**src/rtl/onehot_dec_pkg.sv**
```systemverilog
// Shared types and helpers for the registered one-hot decoder.
package onehot_dec_pkg;

  localparam int MAX_SEL_W = 6;

  typedef enum logic [1:0] {
    IDLE = 2'd0,
    HOLD = 2'd1,
    SCAN = 2'd2
  } dec_state_t;

  // Widest one-hot pattern; callers size-cast down to their own line count.
  function automatic logic [63:0] onehot64(input logic [MAX_SEL_W-1:0] idx);
    return 64'd1 << idx;
  endfunction

endpackage

```
**src/rtl/onehot_dec_seq_if.sv**
```systemverilog
// Handshake, configuration and output bundle of onehot_dec_seq.
interface onehot_dec_seq_if #(
  parameter int SEL_W   = 3,
  parameter int DWELL_W = 4
);
  localparam int OUT_W = 1 << SEL_W;

  logic               mode;
  logic [DWELL_W-1:0] dwell;
  logic               in_valid;
  logic               in_ready;
  logic [SEL_W-1:0]   sel;
  logic [OUT_W-1:0]   out;
  logic               out_valid;
  logic               out_ready;
  logic               scan_wrap;

  modport master (
    output mode, dwell, in_valid, sel, out_ready,
    input  in_ready, out, out_valid, scan_wrap
  );

  modport slave (
    input  mode, dwell, in_valid, sel, out_ready,
    output in_ready, out, out_valid, scan_wrap
  );

endinterface

```
**src/rtl/onehot_dec_seq_dwell_counter.sv**
```systemverilog
// Dwell down-counter: loaded with the dwell value at each line start, flags
// terminal count when it reaches zero so a line lasts dwell+1 cycles.
module dwell_counter #(
  parameter int W = 4
) (
  input  logic         clk,
  input  logic         rst_n,
  input  logic         i_clr,
  input  logic         i_load,
  input  logic [W-1:0] i_load_val,
  input  logic         i_en,
  output logic         o_tc
);

  logic [W-1:0] r_cnt;

  always_ff @(posedge clk or negedge rst_n) begin
    if (!rst_n) begin
      r_cnt <= '0;
    end else if (i_clr) begin
      r_cnt <= '0;
    end else if (i_load) begin
      r_cnt <= i_load_val;
    end else if (i_en && (r_cnt != '0)) begin
      r_cnt <= r_cnt - 1'b1;
    end
  end

  assign o_tc = (r_cnt == '0);

endmodule

```
**src/rtl/onehot_dec_seq.sv**
```systemverilog
// Registered binary-to-one-hot decoder with valid/ready handshake and auto-scan.
// Build option ONEHOT_DEC_ACTIVE_LOW_EN: drive out as the inverted one-hot code.
//
// state | meaning
// IDLE  | no valid code on out, waiting for sel or mode=1
// HOLD  | out holds 1<<sel until the consumer accepts it
// SCAN  | out walks line 0..OUT_W-1, each held dwell+1 cycles
module onehot_dec_seq
  import onehot_dec_pkg::*;
#(
  parameter int SEL_W   = 3,
  parameter int DWELL_W = 4
) (
  input logic              clk,
  input logic              rst_n,
  onehot_dec_seq_if.slave  bus
);

  localparam int OUT_W = 1 << SEL_W;

  dec_state_t       r_state;
  logic [OUT_W-1:0] r_onehot;
  logic             r_out_valid;
  logic             r_scan_wrap;
  logic [SEL_W-1:0] r_idx;

  logic             w_in_ready;
  logic             w_enter_scan;
  logic             w_tc;
  logic             w_load;
  logic             w_clr;
  logic [OUT_W-1:0] w_sel_line;
  logic [OUT_W-1:0] w_next_line;
  logic [SEL_W-1:0] w_idx_nxt;

  assign w_in_ready  = (r_state != SCAN) && (!r_out_valid || bus.out_ready);
  assign w_idx_nxt   = r_idx + 1'b1;
  assign w_sel_line  = OUT_W'(onehot64(MAX_SEL_W'(bus.sel)));
  assign w_next_line = OUT_W'(onehot64(MAX_SEL_W'(w_idx_nxt)));

  // A pending HOLD code must be accepted before scan may take over the output.
  assign w_enter_scan = bus.mode &&
                        ((r_state == IDLE) || ((r_state == HOLD) && bus.out_ready));
  assign w_load = w_enter_scan || ((r_state == SCAN) && bus.mode && w_tc);
  assign w_clr  = (r_state == SCAN) && !bus.mode;

  dwell_counter #(.W(DWELL_W)) u_dwell (
    .clk        (clk),
    .rst_n      (rst_n),
    .i_clr      (w_clr),
    .i_load     (w_load),
    .i_load_val (bus.dwell),
    .i_en       (r_state == SCAN),
    .o_tc       (w_tc)
  );

  always_ff @(posedge clk or negedge rst_n) begin
    if (!rst_n) begin
      r_state     <= IDLE;
      r_onehot    <= '0;
      r_out_valid <= 1'b0;
      r_scan_wrap <= 1'b0;
      r_idx       <= '0;
    end else begin
      r_scan_wrap <= 1'b0;
      if (w_enter_scan) begin
        r_state     <= SCAN;
        r_idx       <= '0;
        r_onehot    <= OUT_W'(1);
        r_out_valid <= 1'b1;
      end else begin
        case (r_state)
          IDLE: begin
            if (bus.in_valid && w_in_ready) begin
              r_state     <= HOLD;
              r_onehot    <= w_sel_line;
              r_out_valid <= 1'b1;
            end
          end
          HOLD: begin
            if (bus.out_ready) begin
              if (bus.in_valid) begin
                r_onehot <= w_sel_line;
              end else begin
                r_state     <= IDLE;
                r_out_valid <= 1'b0;
`ifdef ONEHOT_DEC_ACTIVE_LOW_EN
                r_onehot    <= '0;
`endif
              end
            end
          end
          SCAN: begin
            if (!bus.mode) begin
              r_state     <= IDLE;
              r_out_valid <= 1'b0;
              r_idx       <= '0;
`ifdef ONEHOT_DEC_ACTIVE_LOW_EN
              r_onehot    <= '0;
`endif
            end else if (w_tc) begin
              r_idx       <= w_idx_nxt;
              r_onehot    <= w_next_line;
              r_scan_wrap <= &r_idx;
            end
          end
          default: begin
            r_state     <= IDLE;
            r_out_valid <= 1'b0;
          end
        endcase
      end
    end
  end

  assign bus.in_ready  = w_in_ready;
  assign bus.out_valid = r_out_valid;
  assign bus.scan_wrap = r_scan_wrap;
`ifdef ONEHOT_DEC_ACTIVE_LOW_EN
  assign bus.out = ~r_onehot;
`else
  assign bus.out = r_onehot;
`endif

endmodule
```
**src/flat_wrapper.sv**
```systemverilog
// flat-port wrapper written by rule: the top's interface ports become plain ports
module onehot_dec_seq_flat import onehot_dec_pkg::*;
#(
  parameter int SEL_W   = 3,
  parameter int DWELL_W = 4
)
  (clk, rst_n, bus_mode, bus_dwell, bus_in_valid, bus_sel, bus_out_ready, bus_in_ready, bus_out, bus_out_valid, bus_scan_wrap);
  onehot_dec_seq_if #(.SEL_W(SEL_W), .DWELL_W(DWELL_W)) bus_i ();
  input logic clk;
  input logic rst_n;
  input wire logic [$bits(bus_i.mode)-1:0] bus_mode;
  input wire logic [$bits(bus_i.dwell)-1:0] bus_dwell;
  input wire logic [$bits(bus_i.in_valid)-1:0] bus_in_valid;
  input wire logic [$bits(bus_i.sel)-1:0] bus_sel;
  input wire logic [$bits(bus_i.out_ready)-1:0] bus_out_ready;
  output wire logic [$bits(bus_i.in_ready)-1:0] bus_in_ready;
  output wire logic [$bits(bus_i.out)-1:0] bus_out;
  output wire logic [$bits(bus_i.out_valid)-1:0] bus_out_valid;
  output wire logic [$bits(bus_i.scan_wrap)-1:0] bus_scan_wrap;
  assign bus_i.mode = bus_mode;
  assign bus_i.dwell = bus_dwell;
  assign bus_i.in_valid = bus_in_valid;
  assign bus_i.sel = bus_sel;
  assign bus_i.out_ready = bus_out_ready;
  assign bus_in_ready = bus_i.in_ready;
  assign bus_out = bus_i.out;
  assign bus_out_valid = bus_i.out_valid;
  assign bus_scan_wrap = bus_i.scan_wrap;
  onehot_dec_seq #(.SEL_W(SEL_W), .DWELL_W(DWELL_W)) u_core (.clk(clk), .rst_n(rst_n), .bus(bus_i));
endmodule
```
**config.mk**
```make
export PLATFORM = ihp-sg13g2
export DESIGN_NAME = onehot_dec_seq_flat
export DESIGN_NICKNAME = d
export VERILOG_FILES = /design/src/rtl/onehot_dec_pkg.sv /design/src/rtl/onehot_dec_seq_if.sv /design/src/rtl/onehot_dec_seq_dwell_counter.sv /design/src/rtl/onehot_dec_seq.sv /design/src/flat_wrapper.sv
export SDC_FILE = /design/constraint.sdc
export NUM_CORES = 1
export LEC_CHECK = 0
export BUFFER_PORTS_ARGS = -buffer_cell sg13g2_buf_2
export CAP_MARGIN = 40
export CORE_AREA = 25 25 88 91
export DETAILED_ROUTE_END_ITERATION = 8
export DIE_AREA = 0 0 113 116
export HOLD_SLACK_MARGIN = 0.1
export PLACE_DENSITY = 0.75
export SYNTH_ARGS = -nofsm -noshare
export SYNTH_HDL_FRONTEND = slang
export SYNTH_HIERARCHICAL = 1
export SYNTH_SLANG_ARGS = --single-unit
```
**constraint.sdc**
```tcl
create_clock -name clk -period 1.39 [get_ports clk]
set_input_delay 0.0695 -clock clk [delete_from_list [all_inputs] [get_ports clk]]
set_output_delay 0.0695 -clock clk [all_outputs]
set_load 0.01 [all_outputs]
```
# After elaboration in Yosys (flattened, before gate mapping)
# Cells that the tools add are included.
# totals
register_bits	19
latch_bits	0
mem_bits_rw	0
rom_bits	0
output_inout_bits	11
wordCells	74
n_memories	0
# op_classes
add_sub_neg	2
n_mul	0
div	0
n_lt_le_gt_ge	0
n_eq_ne	11
n_shift	2
mux	30
bitwise_logic	0
n_reduce_logical	23
# op_table
operator	n
2-to-1 mux 8 bit	6
case mux 8 bit (3 select lines)	1
!= test 3 x 2 -> 1 bit (second input constant)	6
<< shifter 1 x 3 -> 8 bit (first input constant)	2
2-to-1 mux 3 bit	4
2-to-1 mux 4 bit	3
2-to-1 mux 2 bit	5
2-to-1 mux 1 bit	9
logical AND 1 bit	8
nonzero test 4 bit	2
!= test 3 x 1 -> 1 bit (second input constant)	2
case mux 2 bit (3 select lines)	1
AND reduction 6 bit	1
logical NOT 4 bit	1
AND reduction 4 bit	1
subtractor 4 x 1 -> 4 bit (second input constant)	1
adder 3 x 1 -> 3 bit (second input constant)	1
logical OR 1 bit	3
case mux 1 bit (3 select lines)	1
AND reduction 3 bit	1
nonzero test 3 bit	1
== test 2 x 1 -> 1 bit (second input constant)	1
== test 2 bit (second input constant)	1
logical NOT 1 bit	2
other kinds (4)	4

# Longest topological paths before layout
# Gate-level depths: netlist of the first run.
# depth
word_depth	7
depth_mapped	8
ltp_nobuf	7

# Cells and area by module
# The synthesis of the first run kept the hierarchy.
# by_module_without_submodules
module	instances	cells_per_inst	area_per_inst_um2
onehot_dec_seq	1	109	1680.1
dwell_counter	1	26	411.8

# Worst setup path before layout of the first run
# OpenSTA, ideal clock, no wires.
# synth_timing
path_kind	reg2reg
start	register u_core.u_dwell.r_cnt[0]
end	register u_core.r_onehot[0] (netlist: u_core/bus.out[0])
setup_time_ns	0.122
arrival_ns	1.097
required_time_ns	1.268
setup_slack_ns	0.171
path_stages_with_launch	7
path_buffers	1
cell_sequence	dfrbpq_1 nor4_2 nand2b_1 a21o_1 a221oi_1 buf_4 mux2_1
# synth_between
elab_chain_cells	3
# synth_rtl
element	line_no	source
start: declaration	onehot_dec_seq_dwell_counter.sv:15	logic [W-1:0] r_cnt;
start signal: assignment	onehot_dec_seq_dwell_counter.sv:23	r_cnt <= i_load_val;
start signal: assignment	onehot_dec_seq_dwell_counter.sv:25	r_cnt <= r_cnt - 1'b1;
logical NOT 4 bit	onehot_dec_seq_dwell_counter.sv:29	assign o_tc = (r_cnt == '0);
via u_core.w_tc	onehot_dec_seq.sv:29	logic w_tc;
!= test 3 x 1 -> 1 bit (no line)	-	
AND reduction 6 bit (no line)	-	
end signal: assignment	onehot_dec_seq.sv:76	r_onehot <= w_sel_line;
end signal: assignment	onehot_dec_seq.sv:83	r_onehot <= w_sel_line;
end signal: assignment	onehot_dec_seq.sv:103	r_onehot <= w_next_line;
end: declaration	onehot_dec_seq.sv:22	logic [OUT_W-1:0] r_onehot;
# The timed path passes the listed nets, and every way through them passes these cells.
# A chain may end at the register's enable or synchronous reset.

# Worst setup path in the final report of the first run
# layout_timing
start	register u_core.u_dwell.r_cnt[1]
end	register u_core.r_onehot[5] (netlist: u_core/bus.out[5])
# Same word-level chain as after synthesis.

==> metrics.csv, run 1 <==
metric;value;unit
Slew HR;90.5;%
DP HPWL;3280;µm
# DRC;0;
Cell variety after synth;27;
crit path to;u_core/bus.out[5]$_DFFE_PN0P_;
htree depth;2;
ratio of cells with drive above 1 in the final layout;18.8;%
CP max FO;8;
Worst EP required;1.47;ns
Die ar.;0.0131;mm²
Area Growth Syn to Fin;18.4;%
largest net degree at the start of global routing;9;
Tot GR Track Use;4.63;%
tap cell count;0;
Die X;113;µm
Leakage;0.107;µW
I/O Buffers;22;
via count;1100;
Top Layer Used;Metal4;
clk_skew;0.00562;ns
diode count;0;
synthesized instance count;135;
WS Path Type;flop to flop;
period utilization;87.4;%
RSZ-0062 raised after global routing;no;
clock latency at the later pin of the worst-skew pair;0.19;ns
maximum vdd drop;0.00412;V
Pre-Repair DR Iteration Count;4;
Max Freq;0.823;GHz
leading cell type in the layout, fill and taps excluded;buf_2;
post-synth top area cell;dfrbpq_1;
Tightest Pin Transition;0.238;ns
max-fanout violation count;0;
Hold Violations, Final;0;
initial antenna violation count;0;
routability cong.;0.489;
most frequent cells in the layout;28 x buf_2, 19 x dfrbpq_1, 14 x o21ai_1;
Slew Viols, Final;0;
CTS root buf;buf_2;
max_cap viols;0;
worst r2r path cells;6;
global-route wire length before repair;6710;µm
minimum clock period;1.22;ns
reg2reg setup slack;0.17;ns
fin nets;189;
vias per cell;6.25;
CP Capture Type;flop;
Die H;116;µm
warnings from Yosys;5;
Metal2 WL;2200;µm
Num CTS Buffers;5;
critical path startpoint category;flop;
share of the synthesized area in the top cell type;44.5;%
status;complete, no violations;
R2R Path End;u_core/bus.out[5]$_DFFE_PN0P_;
Max Root-Sink Buffers;2;
initial core utilization;52.2;%
core area;0.00401;mm²
CP arrival;1.29;ns
Critical path origin;u_core/u_dwell/r_cnt[1]$_DFFE_PN0P_;
DR WL Metal4;150;µm
row count;17;
CTS tree;built;
clock slew at reported path FFs;0.06;ns
Final Cell Area;0.00248;mm²
gr ovfl total;0;
syn_area_per_cell;15.5;µm²
DP Area;0.00231;mm²
register area share after synthesis;44.5;%
1st-iter DRT viols;71;
synthesized flop and latch total;19;
Setup violations, final;0;
clk sink count;19;
Netlist Area Pre-Place;0.00209;mm²
wire per inst;23.4;µm
Setup TNS;0;ns
number of global-route vias before repair;1097;
Post-DRT Antenna Nets;0;
Synth area leaders;dfrbpq_1 44%, mux2_1 6.9%, o21ai_1 6.1%;
RR Startpoint;u_core/u_dwell/r_cnt[1]$_DFFE_PN0P_;
syn nets;147;
io pins;23;
Hold Path Depth;3;
HP Class;input port to flop;
Post-Route WL;4120;µm
PD cells;698;mW/mm²
wire length on Metal3;1770;µm
==> final cells by class <==
cell class / count / area (µm²)
Fill cell: 222 / 1530
Timing Repair Buffer: 42 / 410
Multi-Input combinational cell: 97 / 1020
Inverter: 12 / 67.1
Clock buffer: 5 / 45.4
Sequential cell: 19 / 931
Clock inverter: 1 / 5.44
==> timing repair <==
item,in CTS,in global routing
hold buffers,7,0
resized for setup,0,2
endpoints found under the setup margin,0,11
hold endpoints to repair,9,0
setup buffers,0,0
==> metrics by stage <==
step | cells | util [%] | worst slack, ns | total power (µW) | hold WS [ns]
after global routing | 176 | 61.8 | 0.0170 | 1830 | 0.148
after detailed placement | 163 | 57.5 | 0.102 | 1530 | 0.259
after global placement | 163 | 57.5 | 0.131 | 1500 | 0.262
after floorplan | 135 | - | 0.171 | 1360 | 0.167
after CTS | 176 | 61.6 | 0.0857 | 1730 | 0.144
final | 176 | 61.8 | 0.175 | 1730 | 0.157
==> registers in the layout, summed over array words and instances, names as in the netlist <==
signal / flops
u_core/u_dwell/r_cnt: 4
u_core/bus.out_valid: 1
u_core/r_idx: 3
u_core/r_state: 2
u_core/bus.scan_wrap: 1
u_core/bus.out: 8
==> worst min-delay path by stage <==
stage,startpoint,end
after detailed placement,bus_dwell[2],u_core/u_dwell/r_cnt[2]$_DFFE_PN0P_
after CTS,bus_out_ready,u_core/r_state[0]$_DFFE_PN0P_
after global placement,bus_dwell[0],u_core/u_dwell/r_cnt[0]$_DFFE_PN0P_
final,bus_out_ready,u_core/r_state[0]$_DFFE_PN0P_
after global routing,bus_out_ready,u_core/r_state[0]$_DFFE_PN0P_
after floorplan,rst_n,u_core/bus.out[0]$_DFFE_PN0P_
==> worst max-delay path, cell delays in order (launching register included) <==
cell and delay, ns:
dfrbpq_1 0.22, nor4_2 0.17, nand2b_1 0.08, a21o_1 0.12, a221oi_1 0.14, buf_2 0.18
mux2_1 0.18
==> where the power goes <==
group	internal, µW	switching, µW	total [µW]
registers	924	72.8	997
clock network	73.8	122	196
logic	259	275	535
total	1260	470	1730
==> cell families (layout without fill, tap and decap cells) <==
kind of cell           count (synthesis)  after routing  share of synthesized area (%)
and+or+nand+nor                       57             57                           25.8
AOI/OAI and AO/OA                     32             32                           15.8
DFF                                   19             19                           44.5
buffers and inverters                 19             60                           7.03
muxes                                  8              8                           6.94
==> synthesized netlist by cell type <==
cell type / count
nor4_2: 1
o21ai_1: 14
dfrbpq_1: 19
buf_4: 1
a21oi_1: 8
nand3_1: 9
nor2b_1: 7
inv_2: 1
buf_1: 2
or2_1: 2
nand2b_2: 1
inv_1: 11
a21o_1: 2
a22oi_1: 3
nand2_1: 5
nand4_1: 5
buf_2: 3
nor2_1: 6
and2_1: 5
a221oi_1: 5
nand3b_1: 3
nand2b_1: 8
buf_8: 1
mux2_1: 8
nor3_1: 3
nor4_1: 1
nor2_2: 1
==> per-layer routing <==
| layer | GRT usage [%] | vias to the layer above |
|---|---|---|
| Metal3 | 7.00 | 37 |
| Metal1 | - | 571 |
| Metal5 | 0 | - |
| Metal4 | 0.141 | 0 |
| Metal2 | 11.8 | 492 |
Power figures use the tool's default switching activity.
==> run 2, diff against run 1 <==
Settings changed: RECOVER_POWER from default to 100.
==> metrics.csv, run 2 (same netlist as run 1, synthesis figures left out) <==
metric;value;unit;change
number of global-route vias before repair;1097;;unchanged
largest net degree at the start of global routing;9;;unchanged
CP Capture Type;flop;;unchanged
period utilization;87.8;%;was 87.4%
1st-iter DRT viols;64;;was 71
Critical-path top delay cell;dfrbpq_1;;unchanged
Fill cells;231;;was 222
Metal2 WL;2130;µm;was 2200 µm
Setup TNS;0;ns;unchanged
minimum clock period;1.22;ns;about the same
gr ovfl total;0;;unchanged
clk sink count;19;;unchanged
postcts setup bufs;0;;unchanged
CP max FO;8;;unchanged
Power Internal;1240;µW;was 1260 µW
critical path cell sequence;nor4_2 > nand2b_1 > a21o_1 > a221oi_1 > buf_2 > mux2_1;;unchanged
Worst EP required;1.47;ns;about the same
Area Growth Syn to Fin;17.3;%;was 18.4%
Setup violations, final;0;;unchanged
tap cell count;0;;unchanged
clock slew at reported path FFs;0.06;ns;about the same
WS Path Type;flop to flop;;unchanged
maximum vdd drop;0.00407;V;was 0.00412 V
critical path startpoint category;flop;;unchanged
wire per inst;23.2;µm;was 23.4 µm
via count;1084;;was 1100
Logic pwr share;30.2;%;was 30.9%
htree depth;2;;unchanged
io pins;23;;unchanged
DR WL Metal4;169;µm;was 150 µm
HP Class;input port to flop;;unchanged
clk_skew;0.00614;ns;was 0.00562 ns
Clock power frac;11.4;%;was 11.3%
RR Startpoint;u_core/u_dwell/r_cnt[0]$_DFFE_PN0P_;;was u_core/u_dwell/r_cnt[1]$_DFFE_PN0P_
Die X;113;µm;unchanged
Num CTS Buffers;5;;unchanged
CTS tree;built;;unchanged
HP Start;bus_out_ready;;unchanged
sw frac;27.2;%;about the same
diode count;0;;unchanged
I/O Buffers;22;;unchanged
Max Root-Sink Buffers;2;;unchanged
Slew HR;90.5;%;about the same
most frequent cells in the layout;24 x buf_1, 19 x dfrbpq_1, 16 x buf_2;;was 28 x buf_2, 19 x dfrbpq_1, 14 x o21ai_1
initial core utilization;52.2;%;unchanged
row count;17;;unchanged
Psw;463;µW;was 470 µW
Final Cell Area;0.00245;mm²;was 0.00248 mm²
clock latency at the later pin of the worst-skew pair;0.19;ns;about the same
Tot GR Track Use;4.63;%;unchanged
Leakage;0.107;µW;about the same
PD cells;695;mW/mm²;was 698 mW/mm²
sequential power share;58.4;%;was 57.7%
Tightest Pin Transition;0.238;ns;about the same
fin nets;189;;unchanged
CP arrival;1.30;ns;was 1.29 ns
CP top delay family;compound AO/OA/AOI/OAI gates;;unchanged
global-route wire length before repair;6710;µm;unchanged
Die ar.;0.0131;mm²;unchanged
Pre-Repair DR Iteration Count;4;;unchanged
leading cell type in the layout, fill and taps excluded;buf_1;;was buf_2
final hold slack;0.155;ns;was 0.157 ns
CP bufs+invs;1;;unchanged
slowest stage delay, CP;0.22;ns;about the same
Max Freq;0.820;GHz;was 0.823 GHz
max FFs per register;8;;unchanged
Slew Viols, Final;0;;unchanged
max_cap viols;0;;unchanged
max-fanout violation count;0;;unchanged
Post-Route WL;4080;µm;was 4120 µm
RSZ-0062 raised after global routing;no;;unchanged
core area;0.00401;mm²;unchanged
# DRC;0;;unchanged
ratio of cells with drive above 1 in the final layout;11.9;%;was 18.8%
routability cong.;0.489;;unchanged
initial antenna violation count;0;;unchanged
status;complete, no violations;;unchanged
wire length on Metal3;1770;µm;about the same
Hold Violations, Final;0;;unchanged
Die H;116;µm;unchanged
CTS root buf;buf_2;;unchanged
DP Area;0.00231;mm²;unchanged
DP HPWL;3280;µm;unchanged
Post-DRT Antenna Nets;0;;unchanged
vias per cell;6.16;;was 6.25
Critical path origin;u_core/u_dwell/r_cnt[0]$_DFFE_PN0P_;;was u_core/u_dwell/r_cnt[1]$_DFFE_PN0P_
-- run 2: cell types whose count changed in the layout (fill, tap and decap cells not counted) --
| cell | delta |
|---|---|
| buf_1 | +12 |
| buf_2 | -12 |
-- run 2: routing by layer --
layer / global-route usage [%] / part of all wire [%]
Metal4: 0.141 / 4.1
Metal2: 11.8 / 52
Metal3: 7.00 / 44
Metal5: 0 / 0
-- run 2: repair_timing --
item | CTS | global route
gates resized for setup | 0 | 2
hold endpoints to repair | 9 | 0
hold buffers | 7 | 0
setup endpoints to repair | 0 | 11
-- run 2: area by class of cell --
cell class	count	area [µm²]	share of cell area [%]
repair buffers	42	388	15.8
inverters	12	67.1	2.73
clock inverters	1	5.44	0.222
flip-flops and latches	19	931	37.9
clock buffers	5	45.4	1.85
multi-input cells	97	1020	41.5
-- run 2: metrics by stage --
| stage | cells | setup WS [ns] | utilization, % | total power, µW |
|---|---|---|---|---|
| floorplan | 135 | 0.171 | - | 1360 |
| global placement | 163 | 0.131 | 57.5 | 1500 |
| detailed placement | 163 | 0.102 | 57.5 | 1530 |
| CTS | 176 | 0.0857 | 61.6 | 1730 |
| global route | 176 | 0.0170 | 61.2 | 1820 |
| finish | 176 | 0.170 | 61.2 | 1710 |
-- run 2: power by group through the flow --
| stage | Sequential (µW) | Clock, µW | Combinational (µW) |
|---|---|---|---|
| after floorplan | 1000 | 0 | 364 |
| final | 997 | 194 | 515 |
| after detailed placement | 1010 | 0 | 517 |
| after CTS | 998 | 197 | 532 |
| after global routing | 1010 | 226 | 581 |
| after global placement | 1000 | 0 | 500 |
-- run 2: worst paths after layout --
kind	endpoint	slack, ns	cells past startpoint
hold reg to reg	u_core/bus.out[4]$_DFFE_PN0P_	0.32	1
min in group asynchronous	u_core/bus.out[1]$_DFFE_PN0P_	0.47	2
setup / recovery	u_core/bus.out[5]$_DFFE_PN0P_	0.17	6
max in group asynchronous	u_core/u_dwell/r_cnt[1]$_DFFE_PN0P_	0.61	3
setup reg to reg	u_core/bus.out[5]$_DFFE_PN0P_	0.17	6
hold / removal	u_core/r_state[0]$_DFFE_PN0P_	0.16	3
-- run 2: worst register-to-register path: cells and delay by family (launching register included) --
| family | cells | stage delay, ns |
|---|---|---|
| AOI/OAI and AO/OA | 2 | 0.27 |
| and+or+nand+nor | 2 | 0.26 |
| DFF | 1 | 0.22 |
| buffers and inverters | 1 | 0.18 |
| muxes | 1 | 0.18 |
==> run 3, diff against run 2 <==
Settings changed: CORE_AREA 25 25 88 91 to default, CORE_MARGIN from default to 25, CORE_UTILIZATION from default to 50, DIE_AREA 0 0 113 116 to default, PLACE_DENSITY 0.75 to 0.73.
Clock period 1.39 ns to 1.1 ns, I/O delays scaled along.
==> metrics.csv, run 3 (same netlist as run 1, synthesis figures left out) <==
metric;value;unit;change
Fill cells;214;;was 231
Post-Route WL;4520;µm;was 4080 µm
Slew HR;91.1;%;was 90.5%
fin nets;204;;was 189
# DRC;0;;unchanged
Tot GR Track Use;4.96;%;was 4.63%
core area;0.00386;mm²;was 0.00401 mm²
Hold Path Depth;3;;unchanged
period utilization;110;%;was 87.8%
CTS tree;built;;unchanged
initial antenna violation count;0;;unchanged
Max Freq;0.830;GHz;was 0.820 GHz
ratio of cells with drive above 1 in the final layout;17.1;%;was 11.9%
HP Class;input port to flop;;unchanged
WS Path Type;flop to flop;;unchanged
maximum vdd drop;0.00851;V;was 0.00407 V
Setup TNS;-0.937;ns;was 0 ns
DP HPWL;3520;µm;was 3280 µm
max_cap viols;0;;unchanged
CP max FO;8;;unchanged
number of global-route vias before repair;1129;;was 1097
Die X;115;µm;was 113 µm
Num CTS Buffers;5;;unchanged
largest net degree at the start of global routing;9;;unchanged
max FFs per register;8;;unchanged
via count;1178;;was 1084
wire per inst;23.4;µm;was 23.2 µm
diode count;0;;unchanged
gr ovfl total;0;;unchanged
Hold Violations, Final;0;;unchanged
CP Capture Type;flop;;unchanged
Area Growth Syn to Fin;26.2;%;was 17.3%
failing checks;setup timing;;
critical path cell sequence;nor4_2 > nand2b_1 > a21o_1 > a221oi_1 > buf_4 > mux2_1;;was nor4_2 > nand2b_1 > a21o_1 > a221oi_1 > buf_2 > mux2_1
Post-DRT Antenna Nets;0;;unchanged
non-filler instance count after layout;193;;was 176
Critical-path top delay cell;dfrbpq_1;;unchanged
row count;16;;was 17
initial core utilization;54.2;%;was 52.2%
vias per cell;6.10;;was 6.16
Leakage;0.0884;µW;was 0.107 µW
clk_skew;0.00938;ns;was 0.00614 ns
Levels on crit path;6;;unchanged
max-fanout violation count;0;;unchanged
global-route wire length before repair;6910;µm;was 6710 µm
Placed Cells;171;;was 163
Die ar.;0.0132;mm²;was 0.0131 mm²
CTS root buf;buf_2;;unchanged
most frequent cells in the layout;36 x buf_1, 19 x buf_2, 17 x dfrbpq_1;;was 24 x buf_1, 19 x dfrbpq_1, 16 x buf_2
CP bufs+invs;1;;unchanged
slowest stage delay, CP;0.20;ns;was 0.22 ns
Max Root-Sink Buffers;2;;unchanged
leading cell type in the layout, fill and taps excluded;buf_1;;unchanged
Total Power;2340;µW;was 1710 µW
status;complete, but fails checks;;was complete, no violations
Final Util;68.4;%;was 61.2%
clock latency at the later pin of the worst-skew pair;0.19;ns;about the same
Setup violations, final;12;;was 0
io pins;23;;unchanged
clk sink count;19;;unchanged
Worst EP required;1.17;ns;was 1.47 ns
Slew Viols, Final;0;;unchanged
minimum clock period;1.21;ns;was 1.22 ns
final worst setup slack;-0.105;ns;was 0.170 ns
routability cong.;0.467;;was 0.489
critical path startpoint category;flop;;unchanged
RSZ-0062 raised after global routing;yes;;was no
CP arrival;1.28;ns;was 1.30 ns
reg2reg setup slack;-0.11;ns;was 0.17 ns
clock slew at reported path FFs;0.06;ns;about the same
CP top delay family;compound AO/OA/AOI/OAI gates;;unchanged
I/O Buffers;22;;unchanged
1st-iter DRT viols;91;;was 64
Die H;115;µm;was 116 µm
Pre-Repair DR Iteration Count;4;;unchanged
worst r2r path cells;6;;unchanged
tap cell count;0;;unchanged
Tightest Pin Transition;0.223;ns;was 0.238 ns
htree depth;2;;unchanged
PD cells;886;mW/mm²;was 695 mW/mm²
==> run 3: path summary, 6_finish.rpt <==
check                                                    start                          endpoint
setup / recovery           u_core/u_dwell/r_cnt[3]$_DFFE_PN0P_     u_core/bus.out[6]$_DFFE_PN0P_
hold / removal                                   bus_out_ready  u_core/bus.out_valid$_DFFE_PN0P_
setup reg to reg           u_core/u_dwell/r_cnt[3]$_DFFE_PN0P_     u_core/bus.out[6]$_DFFE_PN0P_
hold reg to reg                  u_core/bus.out[0]$_DFFE_PN0P_     u_core/bus.out[0]$_DFFE_PN0P_
max in group asynchronous                                rst_n     u_core/bus.out[2]$_DFFE_PN0P_
min in group asynchronous                                rst_n     u_core/bus.out[1]$_DFFE_PN0P_
==> run 3: final cells by class <==
type	count	area [µm²]	area share (%)
multi-input combinational	97	1050	39.7
sequential	19	934	35.4
timing repair buffer	57	526	19.9
inverter	12	67.1	2.54
clock buffer	7	59.9	2.27
clock inverter	1	5.44	0.206
==> run 3: metal layers <==
layer | routed length (µm) | up-vias | global-route usage (%)
Metal1 | - | 603 | -
Metal2 | 2500 | 538 | 12.8
Metal3 | 1880 | 37 | 7.54
Metal4 | 146 | 0 | 0.148
Metal5 | 0 | - | 0
==> run 3: metrics by stage <==
stage          setup slack (ns)  area, µm²  hold slack (ns)
6_report                 -0.105       2640            0.172
5_1_grt                  -0.151       2640            0.172
4_1_cts                  -0.101       2570            0.152
3_5_place_dp             -0.130       2380            0.261
3_3_place_gp            -0.0163       2380            0.246
2_1_floorplan           -0.0777       2090            0.152
==> run 3: worst reg2reg max path: cells and delay by family (launching register included) <==
kind / cells / stage delay, ns
AOI/OAI and AO/OA: 2 / 0.29
and+or+nand+nor: 2 / 0.26
DFF: 1 / 0.20
buffers and inverters: 1 / 0.18
muxes: 1 / 0.16
==> run 3: power breakdown <==
| part | total [µW] | internal [µW] | switching, µW |
|---|---|---|---|
| clock | 261 | 113 | 148 |
| sequential | 1260 | 1170 | 84.8 |
| combinational | 820 | 407 | 413 |
| total | 2340 | 1690 | 646 |
==> run 3: timing repair <==
| action | CTS | global route |
|---|---|---|
| gates cloned | 0 | 0 |
| hold endpoints to repair | 11 | 0 |
| endpoints found under the setup margin | 12 | 13 |
| resized for setup | 3 | 8 |
| setup buffers | 1 | 7 |
| pin swaps | 3 | 9 |
| hold buffers | 7 | 0 |
